[src/rtl/fire_zone_controller.sv]
// fire_zone_controller
//   Multi-zone fire confirmation and extinguisher sequencer. Each zone watches
//   fire = smoke & heat. A zone discharges only after CONFIRM_CYCLES
//   consecutive armed fire samples. It then drives its valve for exactly
//   DISCHARGE_CYCLES cycles and holds its alarm until an operator ack arrives
//   while its fire input is low.
//
// Ports
//   clk               in   1      system clock, rising edge
//   rst               in   1      asynchronous, active-high reset
//   zone_en           in   ZONES  per-zone arm enable
//   smoke             in   ZONES  smoke present per zone
//   heat              in   ZONES  over-temperature flag per zone
//   ack               in   1      global operator acknowledge (level)
//   fire_extinguisher out  ZONES  valve drive, high while discharging
//   zone_alarm        out  ZONES  high while discharging or latched
//   alarm             out  1      OR of zone_alarm
//   discharge_count   out  EVT_W  saturating count of discharge events
module fire_zone_controller #(
  parameter int ZONES            = 4,
  parameter int CONFIRM_CYCLES   = 8,
  parameter int DISCHARGE_CYCLES = 16,
  parameter int EVT_W            = 8
) (
  input  logic             clk,
  input  logic             rst,
  input  logic [ZONES-1:0] zone_en,
  input  logic [ZONES-1:0] smoke,
  input  logic [ZONES-1:0] heat,
  input  logic             ack,
  output logic [ZONES-1:0] fire_extinguisher,
  output logic [ZONES-1:0] zone_alarm,
  output logic             alarm,
  output logic [EVT_W-1:0] discharge_count
);

  localparam int MAX_CYC = (CONFIRM_CYCLES > DISCHARGE_CYCLES) ? CONFIRM_CYCLES
                                                                : DISCHARGE_CYCLES;
  localparam int CW = $clog2(MAX_CYC + 1);
  localparam int ZW = $clog2(ZONES + 1);
  localparam int SW = EVT_W + ZW;

  localparam logic [CW-1:0] CONF_LAST = CW'(CONFIRM_CYCLES - 1);
  localparam logic [CW-1:0] DIS_LAST  = CW'(DISCHARGE_CYCLES - 1);
  localparam logic [SW-1:0] EVT_MAX   = {{ZW{1'b0}}, {EVT_W{1'b1}}};

  typedef enum logic [1:0] {
    S_IDLE,
    S_CONFIRM,
    S_DISCHARGE,
    S_LATCHED
  } state_t;

  state_t          state_q [ZONES];
  state_t          state_d [ZONES];
  logic [CW-1:0]   cnt_q   [ZONES];
  logic [CW-1:0]   cnt_d   [ZONES];
  logic [ZONES-1:0] fire;
  logic [ZW-1:0]   entering;
  logic [SW-1:0]   evt_sum;

  assign fire = smoke & heat;

  always_comb begin
    entering = '0;
    for (int unsigned z = 0; z < ZONES; z++) begin
      state_d[z] = state_q[z];
      cnt_d[z]   = cnt_q[z];
      unique case (state_q[z])
        S_IDLE: begin
          if (zone_en[z] && fire[z]) begin
            if (CONFIRM_CYCLES == 1) begin
              state_d[z] = S_DISCHARGE;
              cnt_d[z]   = '0;
            end else begin
              state_d[z] = S_CONFIRM;
              cnt_d[z]   = CW'(1);
            end
          end
        end
        S_CONFIRM: begin
          if (!zone_en[z] || !fire[z]) begin
            state_d[z] = S_IDLE;
            cnt_d[z]   = '0;
          end else if (cnt_q[z] == CONF_LAST) begin
            state_d[z] = S_DISCHARGE;
            cnt_d[z]   = '0;
          end else begin
            cnt_d[z] = cnt_q[z] + CW'(1);
          end
        end
        S_DISCHARGE: begin
          if (cnt_q[z] == DIS_LAST) begin
            state_d[z] = S_LATCHED;
            cnt_d[z]   = '0;
          end else begin
            cnt_d[z] = cnt_q[z] + CW'(1);
          end
        end
        S_LATCHED: begin
          if (ack && !fire[z]) begin
            state_d[z] = S_IDLE;
          end
        end
        default: begin
          state_d[z] = S_IDLE;
          cnt_d[z]   = '0;
        end
      endcase
      if (state_q[z] != S_DISCHARGE && state_d[z] == S_DISCHARGE) begin
        entering = entering + ZW'(1);
      end
    end
    // Extra headroom bits so several simultaneous entries cannot wrap before saturation.
    evt_sum = {{ZW{1'b0}}, discharge_count} + SW'(entering);
  end

  always_ff @(posedge clk or posedge rst) begin
    if (rst) begin
      for (int unsigned z = 0; z < ZONES; z++) begin
        state_q[z] <= S_IDLE;
        cnt_q[z]   <= '0;
      end
      discharge_count <= '0;
    end else begin
      for (int unsigned z = 0; z < ZONES; z++) begin
        state_q[z] <= state_d[z];
        cnt_q[z]   <= cnt_d[z];
      end
      if (evt_sum > EVT_MAX) begin
        discharge_count <= '1;
      end else begin
        discharge_count <= evt_sum[EVT_W-1:0];
      end
    end
  end

  always_comb begin
    fire_extinguisher = '0;
    zone_alarm        = '0;
    for (int unsigned z = 0; z < ZONES; z++) begin
      fire_extinguisher[z] = (state_q[z] == S_DISCHARGE);
      zone_alarm[z]        = (state_q[z] == S_DISCHARGE) || (state_q[z] == S_LATCHED);
    end
  end

  assign alarm = |zone_alarm;

endmodule

[config.mk]
export PLATFORM = ihp-sg13g2
export DESIGN_NAME = fire_zone_controller
export DESIGN_NICKNAME = d
export VERILOG_FILES = /design/src/rtl/fire_zone_controller.sv
export SDC_FILE = /design/constraint.sdc
export NUM_CORES = 1
export LEC_CHECK = 0
export ABC_AREA = 1
export BUFFER_PORTS_ARGS = -buffer_cell sg13g2_buf_2
export CAP_MARGIN = 20
export CORE_ASPECT_RATIO = 0.8
export CORE_MARGIN = 18
export CORE_UTILIZATION = 37
export CTS_CLUSTER_SIZE = 5
export DETAILED_ROUTE_END_ITERATION = 8
export GPL_ROUTABILITY_DRIVEN = 0
export SLEW_MARGIN = 20
export SYNTH_ARGS = -nofsm -noshare
export SYNTH_HDL_FRONTEND = slang
export SYNTH_SLANG_ARGS = --single-unit
[constraint.sdc]
create_clock -name clk -period 5.22 [get_ports clk]
set_input_delay 1.044 -clock clk [delete_from_list [all_inputs] [get_ports clk]]
set_output_delay 1.044 -clock clk [all_outputs]
set_load 0.02 [all_outputs]
== Yosys cells after proc, flatten, opt, wreduce, memory -nomap -nowiden ==
Cells that the tools add are included.

* Bits in registers: 36
* Bits in latches: 0
* Bits in writable memories: 0
* ROM bits: 0
* Output and inout bits: 17
* Memories: 0

* Add/sub/neg operators: 8
* $mul: 0
* Div/mod/pow operators: 0
* $lt $le $gt $ge: 1
* Equal/unequal tests: 32
* Shift-type cells: 0
* Muxes and demuxes: 49
* Bitwise logic cells: 1
* Reduce and logical (&&, ||, !) cells: 41

{| class="wikitable"
|+ Operators by type and width
! operator !! count
|-
| $mux W5 || 16
|-
| $pmux W5 S3 || 4
|-
| $mux W2 || 20
|-
| $pmux W2 S4 || 4
|-
| $eq A2 B2 Y1 const B || 12
|-
| $add A5 B1 Y5 const B || 4
|-
| $eq A5 B3 Y1 const B || 4
|-
| $eq A5 B4 Y1 const B || 4
|-
| $ne A2 B2 Y1 const B || 8
|-
| $logic_and A1 B1 Y1 || 12
|-
| $reduce_bool A3 Y1 || 4
|-
| $add A3 B1 Y3 const B || 3
|-
| $add A8 B3 Y9 || 1
|-
| $gt A9 B8 Y1 const B || 1
|-
| $mux W3 || 3
|-
| $eq A2 B1 Y1 const B || 4
|-
| $logic_not A1 Y1 || 8
|-
| $logic_not A2 Y1 || 4
|-
| $logic_or A1 B1 Y1 || 8
|-
| $mux W8 || 1
|-
| $reduce_and A2 Y1 || 4
|-
| $and A4 B4 Y4 || 1
|-
| $reduce_or A4 Y1 || 1
|-
| $mux W1 || 1
|}

== Logic depth before layout (Yosys ltp) ==
* Depth in word-level cells: 17
* Mapped depth: 20
* Depth with buffers taken out: 20

== Worst setup path after synthesis ==
Ideal clock, no wire load.

* Path type: input -> register
* Start point: input heat[2]
* End point: register discharge_count[0]
* Setup time: 0.117 ns
* Data arrival time: 2.280 ns
* Path slack: 2.823 ns
* Cell stages on the path: 19
* Path buffers: 0
* Cells stage by stage: nand2_1 -> inv_1 -> nand2_1 -> nor2_2 -> inv_2 -> nor2_2 -> inv_1 -> nand2_1 -> nand2_1 -> inv_1 -> nand3_1 -> xnor2_1 -> nor2b_2 -> nor2b_2 -> nor3_2 -> inv_2 -> nor2_2 -> nand2b_2 -> nand2_1

* Longest elaborated chain between the ends: 13
* Elaborated cells between the ends (all ways): 17
* Those cells by class: 2 x add/sub; 1 x order compare; 1 x eq/ne; 7 x mux; 1 x bitwise; 5 x reduce/logical

{| class="wikitable"
|+ RTL lines
! what !! RTL line !! RTL
|-
| start, declared || 29 || <nowiki>input logic [ZONES-1:0] heat,</nowiki>
|-
| $and A4 B4 Y4 (*) || 62 || <nowiki>assign fire = smoke & heat;</nowiki>
|-
| $logic_not A1 Y1 || 82, 101 ||
|-
| $logic_and A1 B1 Y1 / $logic_or A1 B1 Y1 (equally long branches) || 101, 82 ||
|-
| $mux W2 (on tied branches) || 101, 82 ||
|-
| $pmux W2 S4 (*) || 69 || <nowiki>unique case (state_q[z])</nowiki>
|-
| $eq A2 B2 Y1 (*) || 110 || <nowiki>if (state_q[z] != S_DISCHARGE && state_d[z] == S_DISCHARGE) begin</nowiki>
|-
| $logic_and A1 B1 Y1 (*) || 110 ||
|-
| $mux W3 (*) || 110 ||
|-
| $add A3 B1 Y3 || 111 || <nowiki>entering = entering + ZW'(1);</nowiki>
|-
| $mux W3 (*) || 110 ||
|-
| $add A8 B3 Y9 (*) || 115 || <nowiki>evt_sum = {{ZW{1'b0}}, discharge_count} + SW'(entering);</nowiki>
|-
| $gt A9 B8 Y1 || 130 || <nowiki>if (evt_sum > EVT_MAX) begin</nowiki>
|-
| $mux W8 (*) || 130 ||
|-
| end signal, assigned || 133 || <nowiki>discharge_count <= evt_sum[EVT_W-1:0];</nowiki>
|-
| end, declared || 34 || <nowiki>output logic [EVT_W-1:0] discharge_count</nowiki>
|}

Mark *: on every way between the ends. The rest lies on a longest branch, timed or not.
A chain may end at the register's enable or synchronous reset.

== Final worst setup path ==
Ends and elaborated chain as after synthesis.

==> results.cfg <==
[outcome]
outcome = finished, final reports clean

[critical_path]
rr_endpoint = discharge_count[0]
crit-reg2reg-launch = state_q[3]
cp.required_ps = 5330
reg2reg_depth = 18
path_cells = buf_2 > nand2_1 > inv_1 > nand2_1 > nor2_2 > inv_2 > nor2_2 > inv_1 > nand2_1 > nand2_1 > inv_1 > nand3_1 > xnor2_1 > nor2b_2 > nor2b_2 > nor3_2 > inv_2 > nor2_2 > nand2b_2 > nand2_1
arrival_ps = 2590
worstPathMaxFanout = 5
cpPeakStageDelay_ps = 140
crit_type = primary input to register
r2r_slack_ps = 3370
endpoint_kind = register
path_common_cell = nand2_1
startpoint = heat[2]
crit_path_start_kind = primary input
cpMaxStageDelayCell = nor2b_2
cp-endpoint = discharge_count[0]

[sta]
hold_violations = 0
worst_slack_ps = 2740
fmax_mhz = 403.2
skew_ps = 4.993
min_period_ps = 2480
drv_fanout = 0
min_period_over_period = 0.4751
worst_slew_pin_slew_ps = 381.6
slew_headroom = 0.8478
finalSetupTns_ps = 0
setup_viol = 0
slew_viol_final = 0
rsz0062_at_grt = false

[floorplanning]
std_cell_rows = 24
fp.dieW_um = 151.0
io_pins = 32
initial_utilization = 0.3759
dieArea_um2 = 19320
taps = 0
core_area_um2 = 10410
die_y_um = 128.0

[power_and_ir_drop]
p_leak_nw = 395.1
switching_share = 0.3009
pwr-share-clk = 0.138
p_comb_frac = 0.310
power.share.sequential = 0.552
p_sw_uw = 285.0
irDropWorstVdd_v = 0.003388
pwr_density_cell_nw_per_um2 = 217.9
p_int_uw = 661.6

[synthesis]
seq_area_frac_synth = 0.4509
synth_cell_types = 27
synthesis.instances = 290
ys.warnings.count = 1
yosysTopAreaCell = dfrbpq_1
syn_avg_cell_area_um2 = 13.49
synth_nets = 305
synth_top_cell_area_share = 0.4509
synth.area.top_cells = dfrbpq_1, nand2_1, inv_1
syn-cell-area_um2 = 3912
ys_ff_latch = 36

[hold_path]
worst_hold_path_type = register to register

[cells_and_area]
final_util = 0.4175
syn_to_final_growth_pct = 11.09
final_common_cell = nand2_1
final_cell_mix = nand2_1, inv_1, dfrbpq_1
fin_nets = 347
diodes = 0
drive_gt1_frac = 0.2066

[global_route]
grt_pass1_wl_mm = 10.71
antenna_found_initial = 0
grt_max_degree = 9
grt_usage = 0.04982
grt_overflow = 0
grt_pass1_vias = 1904

[cts]
post_cts_resized = 0
cts_setup_buffers = 0
numCtsBuffers = 9
hold_buffers = 0
clk_pin_slew_ps = 40
cts_buffer_depth = 2
clock_latency_ps = 220
cts_tree = done
root_buffer = buf_4
h-tree-depth = 3
cts_sinks = 36

[detailed_routing]
dr.pass1.iters = 4
via_count = 1877
wl_per_cell_um = 19.96
antenna_left = 0
drtIter0Drc = 83
wirelength_mm = 6.665
remaining_drc_errors = 0
vias_per_cell = 5.620

[run]
drv_cap = 0

[place]
portBuffers = 31
pre_cts_slack_ps = 2534
dp_hpwl_mm = 5.311
stage by stage:
| stage | std cells | total power, mW | hold slack (ps) | area [µm²] |
|---|---|---|---|---|
| final | 334 | 0.9470 | 300.2 | 4345 |
| after CTS | 334 | 0.9570 | 300.0 | 4345 |
| after global routing | 334 | 1.011 | 321.3 | 4345 |
| after floorplan | 290 | 0.7401 | 264.6 | 3912 |
| after global placement | 321 | 0.8177 | 279.8 | 4193 |
| after detailed placement | 321 | 0.8221 | 288.5 | 4193 |
registers in the layout, indices dropped and copies added, names as in the netlist:
| register | count |
|---|---|
| state_q | 8 |
| cnt_q | 20 |
| discharge_count | 8 |
final cells by class:
cell class              count  area, µm²
repair buffers             36      317.5
fillers                   664       6062
clock inverters             4      21.77
flip-flops and latches     36       1764
clock buffers               9      130.6
multi-input cells         198       1829
inverters                  51      283.0
worst max-delay path, delay by kind of cell:
| family | cells | cell delay [ps] |
|---|---|---|
| simple gates | 13 | 1070 |
| buf+inv | 6 | 340 |
| xor+xnor | 1 | 130 |
how the worst min path moves through the flow:
stage                  start  endpoint  cells after the start
floorplan           cnt_q[6]  cnt_q[6]                      2
detailed placement  cnt_q[9]  cnt_q[9]                      2
finish              cnt_q[9]  cnt_q[9]                      2
global placement    cnt_q[6]  cnt_q[6]                      2
global route        cnt_q[6]  cnt_q[6]                      2
CTS                 cnt_q[9]  cnt_q[9]                      2
cell usage after synthesis (all sizes together):
master,number
and2,1
o21ai,17
nand4,1
buf,5
xnor2,7
nor2b,11
nand3,25
a21o,4
a221oi,1
nand3b,5
nand2,61
xor2,1
nor2,31
nand2b,6
a21oi,14
dfrbpq,36
a22oi,6
nor3,6
inv,51
and3,1
cells by family (layout without fill, tap and decap cells):
logic type,Yosys count,count (layout),share of synthesized area
AND/OR/NAND/NOR,148,148,0.3312
flip-flops,36,36,0.4509
XOR/XNOR,8,8,0.02969
AO/OA/AOI/OAI,42,42,0.1066
buffers and inverters,56,100,0.08164
power groups by stage:
stage	clock network (mW)	registers (mW)	logic (mW)
floorplan	0	0.521	0.219
global placement	0	0.526	0.292
detailed placement	0	0.529	0.293
CTS	0.137	0.524	0.297
global route	0.147	0.531	0.334
finish	0.131	0.522	0.294
routing by layer:
layer / wire length [µm] / vias to the layer above / global-route usage / share of wire
Metal5: 0 / - / 0 / 0
Metal4: 86 / 0 / 0 / 0.013
Metal3: 2988 / 26 / 0.08267 / 0.45
Metal2: 3590 / 821 / 0.1208 / 0.54
Metal1: - / 1030 / - / -
Power figures use the tool's default switching activity.
